==> src/rtl/ddy_islem_if.sv <==
// ddy_islem_if: instruction, DDY oku/yaz, exception and writeback
// signals of the execute-stage CSR initiator.
interface ddy_islem_if #(
  parameter int PS_BIT    = 32,
  parameter int ODD_BIT   = 5,
  parameter int ADRES_BIT = 32
);
  logic                 buyruk_gecerli_g;
  logic                 buyruk_hazir_c;
  logic [2:0]           islem_g;
  logic [11:0]          ddy_adres_g;
  logic [31:0]          rs1_veri_g;
  logic [4:0]           uimm_g;
  logic                 rs1_sifir_g;
  logic                 rd_sifir_g;
  logic [PS_BIT-1:0]    ps_g;

  logic                 oku_gecerli_c;
  logic [11:0]          oku_adres_c;
  logic [31:0]          oku_veri_g;
  logic                 yaz_gecerli_c;
  logic [11:0]          yaz_adres_c;
  logic [31:0]          yaz_veri_c;

  logic                 yoy_odd_c;
  logic [ODD_BIT-1:0]   odd_kod_c;
  logic [PS_BIT-1:0]    odd_ps_c;
  logic [ADRES_BIT-1:0] odd_adres_c;

  logic                 sonuc_gecerli_c;
  logic [31:0]          sonuc_veri_c;
  logic                 sonuc_hazir_g;

  modport master (
    input  buyruk_gecerli_g,
    output buyruk_hazir_c,
    input  islem_g,
    input  ddy_adres_g,
    input  rs1_veri_g,
    input  uimm_g,
    input  rs1_sifir_g,
    input  rd_sifir_g,
    input  ps_g,
    output oku_gecerli_c,
    output oku_adres_c,
    input  oku_veri_g,
    output yaz_gecerli_c,
    output yaz_adres_c,
    output yaz_veri_c,
    output yoy_odd_c,
    output odd_kod_c,
    output odd_ps_c,
    output odd_adres_c,
    output sonuc_gecerli_c,
    output sonuc_veri_c,
    input  sonuc_hazir_g
  );

  modport slave (
    output buyruk_gecerli_g,
    input  buyruk_hazir_c,
    output islem_g,
    output ddy_adres_g,
    output rs1_veri_g,
    output uimm_g,
    output rs1_sifir_g,
    output rd_sifir_g,
    output ps_g,
    input  oku_gecerli_c,
    input  oku_adres_c,
    output oku_veri_g,
    input  yaz_gecerli_c,
    input  yaz_adres_c,
    input  yaz_veri_c,
    input  yoy_odd_c,
    input  odd_kod_c,
    input  odd_ps_c,
    input  odd_adres_c,
    input  sonuc_gecerli_c,
    input  sonuc_veri_c,
    output sonuc_hazir_g
  );
endinterface

==> src/rtl/ddy_islem_birimi.sv <==
// ddy_islem_birimi: execute-stage CSR read-modify-write initiator.
// Old CSR value goes to writeback; MRET and illegal access raise yoy_odd.
module ddy_islem_birimi #(
  parameter int PS_BIT    = 32,
  parameter int ODD_BIT   = 5,
  parameter int ADRES_BIT = 32,
  parameter logic [ODD_BIT-1:0] KOD_YB   = ODD_BIT'(2),
  parameter logic [ODD_BIT-1:0] KOD_MRET = ODD_BIT'(16)
) (
  input logic         clk_g,
  input logic         rst_g,
  ddy_islem_if.master bus
);
  localparam logic [11:0] DDY_MSTATUS  = 12'h300;
  localparam logic [11:0] DDY_MIE      = 12'h304;
  localparam logic [11:0] DDY_MTVEC    = 12'h305;
  localparam logic [11:0] DDY_MSCRATCH = 12'h340;
  localparam logic [11:0] DDY_MEPC     = 12'h341;
  localparam logic [11:0] DDY_MCAUSE   = 12'h342;
  localparam logic [11:0] DDY_MTVAL    = 12'h343;
  localparam logic [11:0] DDY_MIP      = 12'h344;
  localparam logic [11:0] DDY_MCYCLE   = 12'hC00;
  localparam logic [11:0] DDY_MTIME    = 12'hC01;

  typedef enum logic [2:0] {
    BOSTA, OKU, YAZ, SONUC, ODD
  } durum_t;

  durum_t durum;

  logic [1:0]           tur_r;
  logic [31:0]          op_r;
  logic [11:0]          adres_r;
  logic                 yazma_r;
  logic [31:0]          eski_r;

  logic                 oku_r;
  logic                 yaz_r;
  logic [31:0]          yaz_veri_r;
  logic                 odd_r;
  logic [ODD_BIT-1:0]   kod_r;
  logic [PS_BIT-1:0]    ps_r;
  logic [ADRES_BIT-1:0] odd_adres_r;
  logic                 sonuc_r;
  logic [31:0]          sonuc_veri_r;

  logic [1:0]  tur;
  logic [31:0] op;
  logic        mret;
  logic        adres_ok;
  logic        salt_oku;
  logic        yazma;
  logic        okuma;
  logic        yasak;

  // tur: 00 MRET/reserved, 01 RW, 10 RS, 11 RC
  always_comb begin
    tur      = bus.islem_g[1:0];
    mret     = (bus.islem_g == 3'b000);
    op       = bus.islem_g[2] ? {27'b0, bus.uimm_g}
                              : bus.rs1_veri_g;
    adres_ok = bus.ddy_adres_g inside {
                 DDY_MSCRATCH, DDY_MEPC, DDY_MTVEC,
                 DDY_MCAUSE, DDY_MTVAL, DDY_MSTATUS,
                 DDY_MIP, DDY_MIE, DDY_MCYCLE,
                 DDY_MTIME};
    salt_oku = (bus.ddy_adres_g[11:10] == 2'b11);
    yazma    = (tur == 2'b01) ||
               ((tur != 2'b00) && !bus.rs1_sifir_g);
    okuma    = !((tur == 2'b01) && bus.rd_sifir_g);
    yasak    = !adres_ok || (tur == 2'b00) ||
               (yazma && salt_oku);
  end

  logic [31:0] eski_v;
  logic [31:0] yeni_v;

  // read data is only trusted in a cycle we actually strobed oku
  always_comb begin
    eski_v = oku_r ? bus.oku_veri_g : 32'b0;
    yeni_v = eski_v;
    unique case (1'b1)
      (tur_r == 2'b01): yeni_v = op_r;
      (tur_r == 2'b10): yeni_v = eski_v | op_r;
      (tur_r == 2'b11): yeni_v = eski_v & ~op_r;
      default:          yeni_v = eski_v;
    endcase
  end

  always_ff @(posedge clk_g or negedge rst_g) begin
    if (!rst_g) begin
      durum        <= BOSTA;
      tur_r        <= '0;
      op_r         <= '0;
      adres_r      <= '0;
      yazma_r      <= 1'b0;
      eski_r       <= '0;
      oku_r        <= 1'b0;
      yaz_r        <= 1'b0;
      yaz_veri_r   <= '0;
      odd_r        <= 1'b0;
      kod_r        <= '0;
      ps_r         <= '0;
      odd_adres_r  <= '0;
      sonuc_r      <= 1'b0;
      sonuc_veri_r <= '0;
    end else begin
      oku_r <= 1'b0;
      yaz_r <= 1'b0;
      odd_r <= 1'b0;
      unique case (durum)
        BOSTA: begin
          if (bus.buyruk_gecerli_g) begin
            tur_r   <= tur;
            op_r    <= op;
            adres_r <= bus.ddy_adres_g;
            yazma_r <= yazma;
            if (mret || yasak) begin
              durum       <= ODD;
              odd_r       <= 1'b1;
              kod_r       <= mret ? KOD_MRET : KOD_YB;
              ps_r        <= bus.ps_g;
              odd_adres_r <= mret ? '0
                           : ADRES_BIT'(bus.ddy_adres_g);
            end else begin
              durum <= OKU;
              oku_r <= okuma;
            end
          end
        end
        OKU: begin
          eski_r <= eski_v;
          if (yazma_r) begin
            durum      <= YAZ;
            yaz_r      <= 1'b1;
            yaz_veri_r <= yeni_v;
          end else begin
            durum        <= SONUC;
            sonuc_r      <= 1'b1;
            sonuc_veri_r <= eski_v;
          end
        end
        YAZ: begin
          durum        <= SONUC;
          sonuc_r      <= 1'b1;
          sonuc_veri_r <= eski_r;
        end
        SONUC: begin
          if (bus.sonuc_hazir_g) begin
            durum   <= BOSTA;
            sonuc_r <= 1'b0;
          end
        end
        ODD: begin
          durum <= BOSTA;
        end
        default: begin
          durum <= BOSTA;
        end
      endcase
    end
  end

  assign bus.buyruk_hazir_c  = (durum == BOSTA);
  assign bus.oku_gecerli_c   = oku_r;
  assign bus.oku_adres_c     = adres_r;
  assign bus.yaz_gecerli_c   = yaz_r;
  assign bus.yaz_adres_c     = adres_r;
  assign bus.yaz_veri_c      = yaz_veri_r;
  assign bus.yoy_odd_c       = odd_r;
  assign bus.odd_kod_c       = kod_r;
  assign bus.odd_ps_c        = ps_r;
  assign bus.odd_adres_c     = odd_adres_r;
  assign bus.sonuc_gecerli_c = sonuc_r;
  assign bus.sonuc_veri_c    = sonuc_veri_r;
endmodule

==> src/flat_wrapper.sv <==
// flat-port wrapper written by rule: the top's interface ports become plain ports
module ddy_islem_birimi_flat 
#(
  parameter int PS_BIT    = 32,
  parameter int ODD_BIT   = 5,
  parameter int ADRES_BIT = 32,
  parameter logic [ODD_BIT-1:0] KOD_YB   = ODD_BIT'(2),
  parameter logic [ODD_BIT-1:0] KOD_MRET = ODD_BIT'(16)
)
  (clk_g, rst_g, bus_buyruk_gecerli_g, bus_buyruk_hazir_c, bus_islem_g, bus_ddy_adres_g, bus_rs1_veri_g, bus_uimm_g, bus_rs1_sifir_g, bus_rd_sifir_g, bus_ps_g, bus_oku_gecerli_c, bus_oku_adres_c, bus_oku_veri_g, bus_yaz_gecerli_c, bus_yaz_adres_c, bus_yaz_veri_c, bus_yoy_odd_c, bus_odd_kod_c, bus_odd_ps_c, bus_odd_adres_c, bus_sonuc_gecerli_c, bus_sonuc_veri_c, bus_sonuc_hazir_g);
  ddy_islem_if #(.PS_BIT(PS_BIT), .ODD_BIT(ODD_BIT), .ADRES_BIT(ADRES_BIT)) bus_i ();
  input logic clk_g;
  input logic rst_g;
  input wire logic [$bits(bus_i.buyruk_gecerli_g)-1:0] bus_buyruk_gecerli_g;
  output wire logic [$bits(bus_i.buyruk_hazir_c)-1:0] bus_buyruk_hazir_c;
  input wire logic [$bits(bus_i.islem_g)-1:0] bus_islem_g;
  input wire logic [$bits(bus_i.ddy_adres_g)-1:0] bus_ddy_adres_g;
  input wire logic [$bits(bus_i.rs1_veri_g)-1:0] bus_rs1_veri_g;
  input wire logic [$bits(bus_i.uimm_g)-1:0] bus_uimm_g;
  input wire logic [$bits(bus_i.rs1_sifir_g)-1:0] bus_rs1_sifir_g;
  input wire logic [$bits(bus_i.rd_sifir_g)-1:0] bus_rd_sifir_g;
  input wire logic [$bits(bus_i.ps_g)-1:0] bus_ps_g;
  output wire logic [$bits(bus_i.oku_gecerli_c)-1:0] bus_oku_gecerli_c;
  output wire logic [$bits(bus_i.oku_adres_c)-1:0] bus_oku_adres_c;
  input wire logic [$bits(bus_i.oku_veri_g)-1:0] bus_oku_veri_g;
  output wire logic [$bits(bus_i.yaz_gecerli_c)-1:0] bus_yaz_gecerli_c;
  output wire logic [$bits(bus_i.yaz_adres_c)-1:0] bus_yaz_adres_c;
  output wire logic [$bits(bus_i.yaz_veri_c)-1:0] bus_yaz_veri_c;
  output wire logic [$bits(bus_i.yoy_odd_c)-1:0] bus_yoy_odd_c;
  output wire logic [$bits(bus_i.odd_kod_c)-1:0] bus_odd_kod_c;
  output wire logic [$bits(bus_i.odd_ps_c)-1:0] bus_odd_ps_c;
  output wire logic [$bits(bus_i.odd_adres_c)-1:0] bus_odd_adres_c;
  output wire logic [$bits(bus_i.sonuc_gecerli_c)-1:0] bus_sonuc_gecerli_c;
  output wire logic [$bits(bus_i.sonuc_veri_c)-1:0] bus_sonuc_veri_c;
  input wire logic [$bits(bus_i.sonuc_hazir_g)-1:0] bus_sonuc_hazir_g;
  assign bus_i.buyruk_gecerli_g = bus_buyruk_gecerli_g;
  assign bus_buyruk_hazir_c = bus_i.buyruk_hazir_c;
  assign bus_i.islem_g = bus_islem_g;
  assign bus_i.ddy_adres_g = bus_ddy_adres_g;
  assign bus_i.rs1_veri_g = bus_rs1_veri_g;
  assign bus_i.uimm_g = bus_uimm_g;
  assign bus_i.rs1_sifir_g = bus_rs1_sifir_g;
  assign bus_i.rd_sifir_g = bus_rd_sifir_g;
  assign bus_i.ps_g = bus_ps_g;
  assign bus_oku_gecerli_c = bus_i.oku_gecerli_c;
  assign bus_oku_adres_c = bus_i.oku_adres_c;
  assign bus_i.oku_veri_g = bus_oku_veri_g;
  assign bus_yaz_gecerli_c = bus_i.yaz_gecerli_c;
  assign bus_yaz_adres_c = bus_i.yaz_adres_c;
  assign bus_yaz_veri_c = bus_i.yaz_veri_c;
  assign bus_yoy_odd_c = bus_i.yoy_odd_c;
  assign bus_odd_kod_c = bus_i.odd_kod_c;
  assign bus_odd_ps_c = bus_i.odd_ps_c;
  assign bus_odd_adres_c = bus_i.odd_adres_c;
  assign bus_sonuc_gecerli_c = bus_i.sonuc_gecerli_c;
  assign bus_sonuc_veri_c = bus_i.sonuc_veri_c;
  assign bus_i.sonuc_hazir_g = bus_sonuc_hazir_g;
  ddy_islem_birimi #(.PS_BIT(PS_BIT), .ODD_BIT(ODD_BIT), .ADRES_BIT(ADRES_BIT), .KOD_YB(KOD_YB), .KOD_MRET(KOD_MRET)) u_core (.clk_g(clk_g), .rst_g(rst_g), .bus(bus_i));
endmodule
==> config.mk <==
export PLATFORM = asap7
export DESIGN_NAME = ddy_islem_birimi_flat
export DESIGN_NICKNAME = d
export VERILOG_FILES = /design/src/rtl/ddy_islem_if.sv /design/src/rtl/ddy_islem_birimi.sv /design/src/flat_wrapper.sv
export SDC_FILE = /design/constraint.sdc
export NUM_CORES = 1
export LEC_CHECK = 0
export BUFFER_PORTS_ARGS = -buffer_cell BUFx2_ASAP7_75t_R
export CAP_MARGIN = 20
export CORE_UTILIZATION = 36
export CORNER = WC
export DETAILED_ROUTE_END_ITERATION = 8
export SYNTH_ARGS = -nofsm -noshare
export SYNTH_HDL_FRONTEND = slang
export SYNTH_SLANG_ARGS = --single-unit
==> constraint.sdc <==
# times in ps, capacitances in fF
create_clock -name clk_g -period 490 [get_ports clk_g]
set_input_delay 24.5 -clock clk_g [delete_from_list [all_inputs] [get_ports clk_g]]
set_output_delay 24.5 -clock clk_g [all_outputs]
set_load 5 [all_outputs]
==> results of run 1 <==
## per-layer routing
layer | share of wire | global-route usage | vias to the layer above
M1 | - | - | 4939
M2 | 0.37 | 0.220 | 7141
M3 | 0.46 | 0.187 | 920
M4 | 0.12 | 0.0441 | 171
M5 | 0.038 | 0.0280 | 0
M6 | 0 | 0 | 0
M7 | 0 | 0 | -
## synth_stat cells
| cell | number | area [um2] |
|---|---|---|
| BUFx2 | 119 | 8.68 |
| OR3x1 | 9 | 0.787 |
| OR4x1 | 3 | 0.306 |
| OR5x1 | 2 | 0.233 |
| AO221x1 | 32 | 4.67 |
| AND3x1 | 107 | 9.36 |
| AO21x1 | 124 | 10.8 |
| AO21x2 | 30 | 3.06 |
| XNOR2x2 | 1 | 0.160 |
| OA211x2 | 84 | 9.80 |
| AOI21x1 | 39 | 4.55 |
| TIELOx1 | 1 | 0.0437 |
| XOR2x2 | 1 | 0.160 |
| NAND2x1 | 72 | 6.30 |
| BUFx6f | 3 | 0.437 |
| OA21x2 | 66 | 6.74 |
| BUFx12f | 4 | 1.05 |
| AO32x1 | 1 | 0.117 |
| AND2x2 | 46 | 4.02 |
| TIEHIx1 | 1 | 0.0437 |
| OR2x2 | 2 | 0.175 |
| DFFASRHQNx1 | 196 | 74.3 |
| INVx1 | 182 | 7.96 |
| OAI21x1 | 3 | 0.350 |
## state kept, by name, indices dropped and copies added, names as in the netlist, 2 cells and up
name and flops:
u_core.bus.odd_ps_c 32, u_core.bus.sonuc_veri_c 32, u_core.bus.yaz_veri_c 32, u_core.eski_r 32, u_core.op_r 32, u_core.bus.odd_adres_c 12
u_core.bus.oku_adres_c 12, u_core.durum 3, u_core.bus.odd_kod_c 2, u_core.tur_r 2
## worst max-delay path: stages, from the launching register on
cell and delay (ps):
DFFASRHQNx1 117, AND3x2 54, AND2x2 46, BUFx3 57, OA211x2 78, BUFx2 35
AOI21x1 17, BUFx2 30
## power by group through the flow
stage | sequential [mW] | clock, mW | combinational, mW
floorplan | 0.726 | 0 | 0.955
global placement | 0.739 | 0 | 1.16
detailed placement | 0.741 | 0 | 1.17
CTS | 0.732 | 0.299 | 1.22
global route | 0.742 | 0.310 | 1.28
finish | 0.731 | 0.293 | 1.22
## cell type report
type	count	area, um2	share of cell area
tie	219	9.58	0.0461
timing repair buffer	598	44.5	0.214
tap	152	4.43	0.0213
sequential	196	74.3	0.357
inverter	182	8.03	0.0386
clock inverter	8	0.977	0.00470
multi-input combinational	622	61.7	0.296
clock buffer	24	4.52	0.0217
## timing repair
item,in CTS,in global routing
setup endpoints to repair,0,4
hold buffers,300,2
hold endpoints to repair,247,2
setup buffers,0,5
## kinds of logic (layout without fill, tap and decap cells)
group                  count (synthesis)  in the layout  share of synthesized area
other                                  2            219                   0.000568
XOR/XNOR                               2              2                    0.00208
AO/OA/AOI/OAI                        379            379                      0.260
buffers and inverters                308            812                      0.118
flip-flops                           196            196                      0.482
AND/OR/NAND/NOR                      241            241                      0.137
## final timing paths
check                                          start                          to  slack (ps)  cells after the start
min in group clk_g              bus_buyruk_gecerli_g   u_core.bus.oku_adres_c[9]           9                      4
worst max register to register       u_core.durum[0]              u_core.op_r[3]          19                      7
max in group asynchronous                      rst_g  u_core.bus.sonuc_veri_c[3]         391                      5
worst max-delay path                 u_core.durum[0]              u_core.op_r[3]          19                      7
worst min register to register     u_core.eski_r[31]           u_core.eski_r[31]          83                      1
worst min-delay path                           rst_g             u_core.op_r[23]           6                      5
## stage by stage
stage | utilization | worst slack [ps] | hold slack, ps | cell area [um2]
finish | 0.491 | 19.4 | 6.09 | 208
floorplan | - | 65.0 | -3.75 | 164
CTS | 0.490 | 3.69 | 0.378 | 207
global route | 0.491 | 6.85 | 1.06 | 208
global placement | 0.425 | 48.8 | 53.3 | 180
detailed placement | 0.425 | 35.4 | 53.0 | 180
## cells in the final DEF (no fill, tap or decap), types with 2 or more instances in the layout
| master | count |
|---|---|
| AND2x2 | 46 |
| OA211x2 | 84 |
| OR5x1 | 2 |
| OR3x1 | 9 |
| INVx3 | 2 |
| TIELOx1 | 23 |
| OA21x2 | 66 |
| INVx1 | 178 |
| OR2x2 | 2 |
| AO221x1 | 31 |
| AO21x2 | 30 |
| NAND2x1 | 72 |
| OAI21x1 | 3 |
| AO21x1 | 124 |
| BUFx2 | 576 |
| BUFx3 | 12 |
| BUFx5 | 4 |
| AOI21x1 | 39 |
| BUFx10 | 17 |
| DFFASRHQNx1 | 196 |
| INVx5 | 2 |
| OR4x1 | 3 |
| INVx4 | 3 |
| INVx2 | 3 |
| TIEHIx1 | 196 |
| AND3x1 | 106 |
| BUFx8 | 7 |
| BUFx6f | 5 |
==> reports/results.tsv, run 1 <==
stage	metric	value	unit
layout	nFillCells	2296	
global_routing	grt_start_max_net_pins	65	
layout	fin_cells	2001	
layout	area_growth	35.0	%
outcome	status	completed	
clock_tree	cts_made_buffers	17	
die	start_util	0.364	
synthesis	synth.distinct_cells	24	
die	dieHeight	22.7	um
synthesis	syn_area	154	um2
routing	finalWirelength	4090	um
timing	rsz0062_at_grt	no	
die	core	423	um2
routing	wl_m3	1890	um
timing	setup_violations	0	
clock_tree	clk_pin_slew	28	ps
timing	slew_violations	0	
synthesis	ys_seq_elements	196	
timing	tightest_slew	230	ps
power	p_switching	0.923	mW
routing	post_drt_wl_per_cell	2.05	um
layout	fin_nets	1958	
die	ioPinCount	284	
place	io_buffers	260	
synthesis	ys_warn_count	1	
power	leakage	2140	nW
routing	drcViolationCount	0	
die	fp-row-count	76	
synthesis	syn_avg_cell_area	0.137	um2
synthesis	synthCells	1128	
clock_tree	cts_tree	done	
routing	wl_m4	511	um
place	gp_congestion	0.560	
power	swShare	0.411	
power	power_frac_seq	0.325	
routing	wl_m2	1530	um
timing	min_period	471	ps
worst_hold_path	hp-class	in2async	
die	die_area	515	um2
global_routing	grt_pass1_wl	6400	um
die	die_w	22.7	um
power	vdd_drop_max	4140	uV
setup_path	arrival	570	ps
routing	drt_pass1_iterations	4	
routing	viasPerCell	6.58	
clock_tree	cts.sinks	196	
global_routing	grt_pass1_vias	12400	
synthesis	ys_seq_area_frac	0.482	
routing	drtAntennaViolNets	0	
global_routing	grt.total_usage	0.0970	
timing	finalHoldViolCount	0	
power	p_total	2.25	mW
power	power_density	10800	nW/um2
place	placed_cells	1662	
layout	drive_gt1_frac	0.468	
clock_tree	cts-root-buf	BUFx4	
setup_path	crit_fanout	34	
clock_tree	cts_buffer_depth	2	
global_routing	grt-ovfl-total	0	
routing	initialDrtViolationCount	253	
timing	worst_clock_skew	8.02	ps
power	pwr-share-comb	0.544	
setup_path	worst_setup_path_start_kind	flop	
layout	diodes	0	
clock_tree	h-tree-depth	4	
setup_path	path_class	reg2reg	
clock_tree	clkLatencyLatePin	130	ps
timing	fmax	2120	MHz
timing	relSlewSlack	0.282	
power	p_clk_frac	0.130	
setup_path	required	589	ps
flow_run	drv_cap	0	
power	p_int	1.32	mW
timing	period_share	0.960	
timing	tns	0	ps
place	dp.final_hpwl	2850	um
routing	dr_total_vias	13200	
setup_path	cp-end-kind	flop	
Power figures use the tool's default switching activity.
==> inputs of run 2 (changes only) <==
CELL_PAD_IN_SITES_DETAIL_PLACEMENT = 1   (was default)
CELL_PAD_IN_SITES_GLOBAL_PLACEMENT = 2   (was default)
PLACE_DENSITY_LB_ADDON = 0.1   (was default)
SETUP_SLACK_MARGIN = 50.0   (was default)
==> run 2 against run 1 <==
Sequential power barely moved. Clock power barely moved. Sequential share of layout area rose by 0.13 points. Combinational power barely moved. Non-clock buffer count fell by 10. Via count fell by 0.59%. Core utilization fell by 0.18 points. Worst setup slack improved by 52 ps. Critical endpoint is now u_core.bus.odd_kod_c[4].
==> reports/results.tsv, run 2 (synthesis results as in run 1) <==
stage	metric	value	unit
global_routing	grt_pass1_vias	12700	
layout	drive_gt1_frac	0.465	
clock_tree	cts_tree	done	
routing	wl_m3	2110	um
setup_path	r2r_cells	5	
clock_tree	cts_buffer_depth	2	
die	ioPinCount	284	
timing	setup_slack	71.3	ps
clock_tree	cts_made_buffers	17	
power	power_frac_seq	0.327	
power	p_switching	0.921	mW
setup_path	path_class	reg2reg	
routing	drtAntennaViolNets	0	
layout	post-route-util	0.490	
power	vdd_drop_max	3870	uV
timing	hold_slack	6.05	ps
setup_path	crit_fanout	18	
clock_tree	cts.sinks	196	
routing	finalWirelength	4460	um
power	p_clk_frac	0.130	
global_routing	grt_pass1_wl	6880	um
timing	min_period	419	ps
power	pwr-share-comb	0.544	
layout	area_growth	34.5	%
layout	diodes	0	
routing	dr_total_vias	13100	
die	dieHeight	22.7	um
power	swShare	0.412	
timing	fmax	2390	MHz
die	core	423	um2
timing	finalHoldViolCount	0	
place	dp.final_hpwl	3040	um
place	place_ws	31.9	ps
global_routing	grt-ovfl-total	0	
routing	wl_m2	1730	um
global_routing	grt_start_max_net_pins	70	
flow_run	drv_cap	0	
clock_tree	clkLatencyLatePin	129	ps
setup_path	required	587	ps
layout	fin_cells	1991	
die	die_area	515	um2
routing	viasPerCell	6.58	
setup_path	worst_setup_path_start_kind	flop	
power	leakage	2110	nW
timing	rsz0062_at_grt	no	
die	fp-row-count	76	
routing	wl_m4	447	um
setup_path	arrival	516	ps
layout	fin_nets	1948	
timing	period_share	0.855	
timing	tightest_slew	228	ps
place	gp_congestion	0.550	
timing	worst_clock_skew	8.06	ps
routing	post_drt_wl_per_cell	2.24	um
die	start_util	0.364	
power	p_int	1.31	mW
timing	relSlewSlack	0.287	
die	die_w	22.7	um
clock_tree	cts-root-buf	BUFx4	
routing	drcViolationCount	0	
power	power_density	10800	nW/um2
timing	tns	0	ps
layout	final_common_cell	BUFx2	
layout	post-route-cell-area	207	um2
routing	drt_pass1_iterations	4	
place	placed_cells	1664	
worst_hold_path	hp-class	in2async	
global_routing	grt.total_usage	0.106	
power	p_total	2.24	mW
layout	final_cell_mix	BUFx2, DFFASRHQNx1, TIEHIx1, INVx1, AO21x1	
place	place_area	180	um2
place	io_buffers	260	
timing	slew_violations	0	
outcome	status	completed	
setup_path	cp-end-kind	flop	
routing	initialDrtViolationCount	299	
timing	setup_violations	0	
clock_tree	clk_pin_slew	27	ps
clock_tree	h-tree-depth	4	
[run 2: cell types whose count changed in the layout (fill, tap and decap cells not counted), moves of 2 or more]
cell	delta
BUFx3	-5
BUFx5	+5
BUFx2	-10
INVx3	+3
BUFx6f	+2
INVx4	-2
[run 2: final cells by class]
type / count / area, um2
flip-flops and latches: 196 / 74.3
fillers: 3057 / 216
inverters: 182 / 8.03
tie cells: 219 / 9.58
well taps: 152 / 4.43
multi-input cells: 622 / 61.7
clock buffers: 26 / 4.69
repair buffers: 588 / 44.1
clock inverters: 6 / 0.481
[run 2: path summary, 6_finish.rpt]
kind	to	slack, ps	startpoint
worst min register to register	u_core.bus.sonuc_veri_c[8]	83	u_core.bus.sonuc_veri_c[8]
max in group asynchronous	u_core.bus.yaz_veri_c[23]	398	rst_g
worst min-delay path	u_core.bus.odd_adres_c[8]	6	rst_g
worst max-delay path	u_core.bus.odd_kod_c[4]	71	u_core.durum[2]
worst max register to register	u_core.bus.odd_kod_c[4]	71	u_core.durum[2]
min in group clk_g	u_core.op_r[2]	8	bus_rs1_veri_g[2]
[run 2: repair_timing]
| item | CTS | global route |
|---|---|---|
| endpoints found under the hold margin | 252 | 3 |
| endpoints found under the setup margin | 51 | 90 |
| pin swaps | 0 | 1 |
| setup buffers | 2 | 2 |
| hold buffers | 288 | 3 |
[run 2: per-layer routing]
metal,global-route usage,part of all wire,up-vias
M1,-,-,4919
M3,0.208,0.47,707
M6,0,0,0
M4,0.0423,0.10,173
M7,0,0,-
M5,0.0304,0.038,0
M2,0.241,0.39,7294
[run 2: worst max-delay path, stage by stage, from the launching register on]
cell,delay [ps]
DFFASRHQNx1,101
AND3x1,52
AND2x2,79
BUFx2,75
OA211x2,53
AO21x1,26
[run 2: power groups by stage]
stage	clock (mW)	combinational, mW	sequential, mW
2_1_floorplan	0	0.955	0.726
3_3_place_gp	0	1.17	0.739
3_5_place_dp	0	1.18	0.741
4_1_cts	0.294	1.22	0.733
5_1_grt	0.306	1.28	0.743
6_report	0.290	1.22	0.730
==> inputs of run 3 (changes only) <==
RECOVER_POWER = 25   (was default)
==> run 3 against run 2 <==
The run now ends with slew limit unresolved. Core utilization fell by 0.10 points. Design area shrank 0.20%. Power is essentially flat. Final cell count is the same. Clock power about the same. First-iteration DRC count rose by 5.7%. Wire length about the same. Combinational power is essentially flat. Die area stayed put. Register-to-register slack about the same. Global-route usage unchanged. Flip-flop and latch count unchanged.
==> reports/results.tsv, run 3 (synthesis results as in run 1) <==
stage	metric	value	unit
setup_path	arrival	516	ps
layout	area_growth	34.2	%
clock_tree	cts.sinks	196	
place	io_buffers	260	
place	gp_congestion	0.550	
timing	setup_violations	0	
setup_path	r2r_cells	5	
layout	nFillCells	3059	
timing	tightest_slew	503	ps
outcome	violations	slew limit	
place	place_ws	31.9	ps
setup_path	worstPathCellList	AND3x1 > AND2x2 > BUFx5 > AND3x1 > AO21x1	
layout	drive_gt1_frac	0.465	
timing	slew_violations	70	
power	power_density	10800	nW/um2
power	p_int	1.31	mW
setup_path	cp-end-kind	flop	
layout	post-route-cell-area	207	um2
die	dieHeight	22.7	um
timing	rsz0062_at_grt	no	
worst_hold_path	hold_start	bus_rs1_veri_g[2]	
power	p_total	2.24	mW
setup_path	slowest_stage	DFFASRHQNx1	
clock_tree	cts_tree	done	
routing	drtAntennaViolNets	0	
global_routing	grt_pass1_wl	6880	um
setup_path	r2r_slack	71	ps
worst_hold_path	hp-class	in2reg	
timing	relSlewSlack	-0.571	
setup_path	slowest_delay	101	ps
routing	finalWirelength	4470	um
clock_tree	clkLatencyLatePin	130	ps
place	place_area	180	um2
timing	setup_slack	71.2	ps
power	pwr-share-comb	0.543	
power	vdd_drop_max	3870	uV
setup_path	cp_top_family	simple AND/OR/NAND/NOR gates	
power	swShare	0.412	
routing	viasPerCell	6.60	
setup_path	worst_setup_path_start_kind	flop	
setup_path	required	587	ps
global_routing	grt_start_max_net_pins	70	
layout	post-route-util	0.489	
die	die_w	22.7	um
timing	tns	0	ps
global_routing	grt.total_usage	0.106	
routing	post_drt_wl_per_cell	2.24	um
layout	fin_nets	1948	
power	power_frac_seq	0.327	
clock_tree	cts-root-buf	BUFx4	
power	leakage	2100	nW
timing	fmax	2390	MHz
power	p_clk_frac	0.130	
setup_path	path_class	reg2reg	
setup_path	cpMostUsedCell	AND3x1	
global_routing	grt-ovfl-total	0	
die	die_area	515	um2
die	ioPinCount	284	
routing	initialDrtViolationCount	316	
worst_hold_path	min_to	u_core.op_r[2]	
setup_path	rr_endpoint	u_core.op_r[5]	
setup_path	crit_buf_inv	1	
timing	finalHoldViolCount	0	
layout	final_common_cell	BUFx2	
worst_hold_path	hold_path_depth	6	
layout	diodes	0	
clock_tree	cts_made_buffers	17	
setup_path	regToRegStartpoint	u_core.durum[2]	
global_routing	grt_pass1_vias	12700	
layout	final_cell_mix	BUFx2, DFFASRHQNx1, TIEHIx1, INVx1, AO21x1	
clock_tree	h-tree-depth	4	
routing	drcViolationCount	0	
timing	min_period	419	ps
clock_tree	clk_pin_slew	25	ps
timing	worst_clock_skew	8.17	ps
timing	period_share	0.855	
power	p_switching	0.921	mW
die	start_util	0.364	
setup_path	crit_fanout	18	
die	core	423	um2
die	fp-row-count	76	
clock_tree	cts_buffer_depth	2	
routing	dr_total_vias	13100	
flow_run	drv_cap	0	
place	dp.final_hpwl	3040	um
outcome	status	complete, but fails checks	
routing	drt_pass1_iterations	4	
run 3: cell count changes in the layout (fill, tap and decap cells not counted):
cell,previous run,this run
BUFx2,566,571
BUFx8,6,4
BUFx6f,7,4
run 3: metrics by stage:
| stage | std cells | hold WS (ps) |
|---|---|---|
| after floorplan | 1345 | -3.75 |
| after global placement | 1664 | 54.2 |
| after detailed placement | 1664 | 54.1 |
| after CTS | 1986 | 0.398 |
| after global routing | 1991 | 1.71 |
| final | 1991 | 8.63 |
run 3: metal layers:
layer  up-vias  global-route usage  routed length, um
M7           -                   0                  0
M6           0                   0                  0
M5           0              0.0304                171
M4         174              0.0423                441
M3         704               0.208               2120
M2        7344               0.241               1740
M1        4919                   -                  -
run 3: worst max path at each step:
stage | startpoint | endpoint | slack, ps | cells past startpoint
after detailed placement | u_core.durum[0] | u_core.bus.sonuc_veri_c[7] | 32 | 6
after global routing | u_core.durum[2] | u_core.op_r[5] | 53 | 5
after global placement | u_core.durum[0] | u_core.bus.sonuc_veri_c[11] | 43 | 6
final | u_core.durum[2] | u_core.op_r[5] | 71 | 5
after floorplan | u_core.durum[1] | u_core.op_r[18] | 65 | 7
after CTS | u_core.durum[0] | u_core.op_r[15] | 52 | 5
run 3: final cells by class:
class | instances | area [um2] | share of cell area
Tap cell | 152 | 4.43 | 0.0214
Sequential cell | 196 | 74.3 | 0.359
Timing Repair Buffer | 588 | 43.7 | 0.211
Tie cell | 219 | 9.58 | 0.0463
Clock inverter | 6 | 0.481 | 0.00233
Clock buffer | 26 | 4.69 | 0.0227
Inverter | 182 | 8.03 | 0.0388
Multi-Input combinational cell | 622 | 61.7 | 0.298
run 3: power groups by stage:
stage	registers (mW)	logic [mW]	clock network (mW)
global placement	0.739	1.17	0
floorplan	0.726	0.955	0
global route	0.744	1.28	0.306
detailed placement	0.741	1.18	0
finish	0.731	1.21	0.290
CTS	0.733	1.22	0.294
run 3: repair_timing:
| action | in CTS | in global routing |
|---|---|---|
| endpoints found under the hold margin | 252 | 3 |
| endpoints found under the setup margin | 51 | 90 |
| hold buffers | 288 | 3 |
| setup buffers | 2 | 2 |
| pin swaps | 0 | 1 |
run 3: worst register-to-register path: stages (launching register included):
cell	delay, ps
DFFASRHQNx1	101
AND3x1	52
AND2x2	79
BUFx5	75
AND3x1	52
AO21x1	29
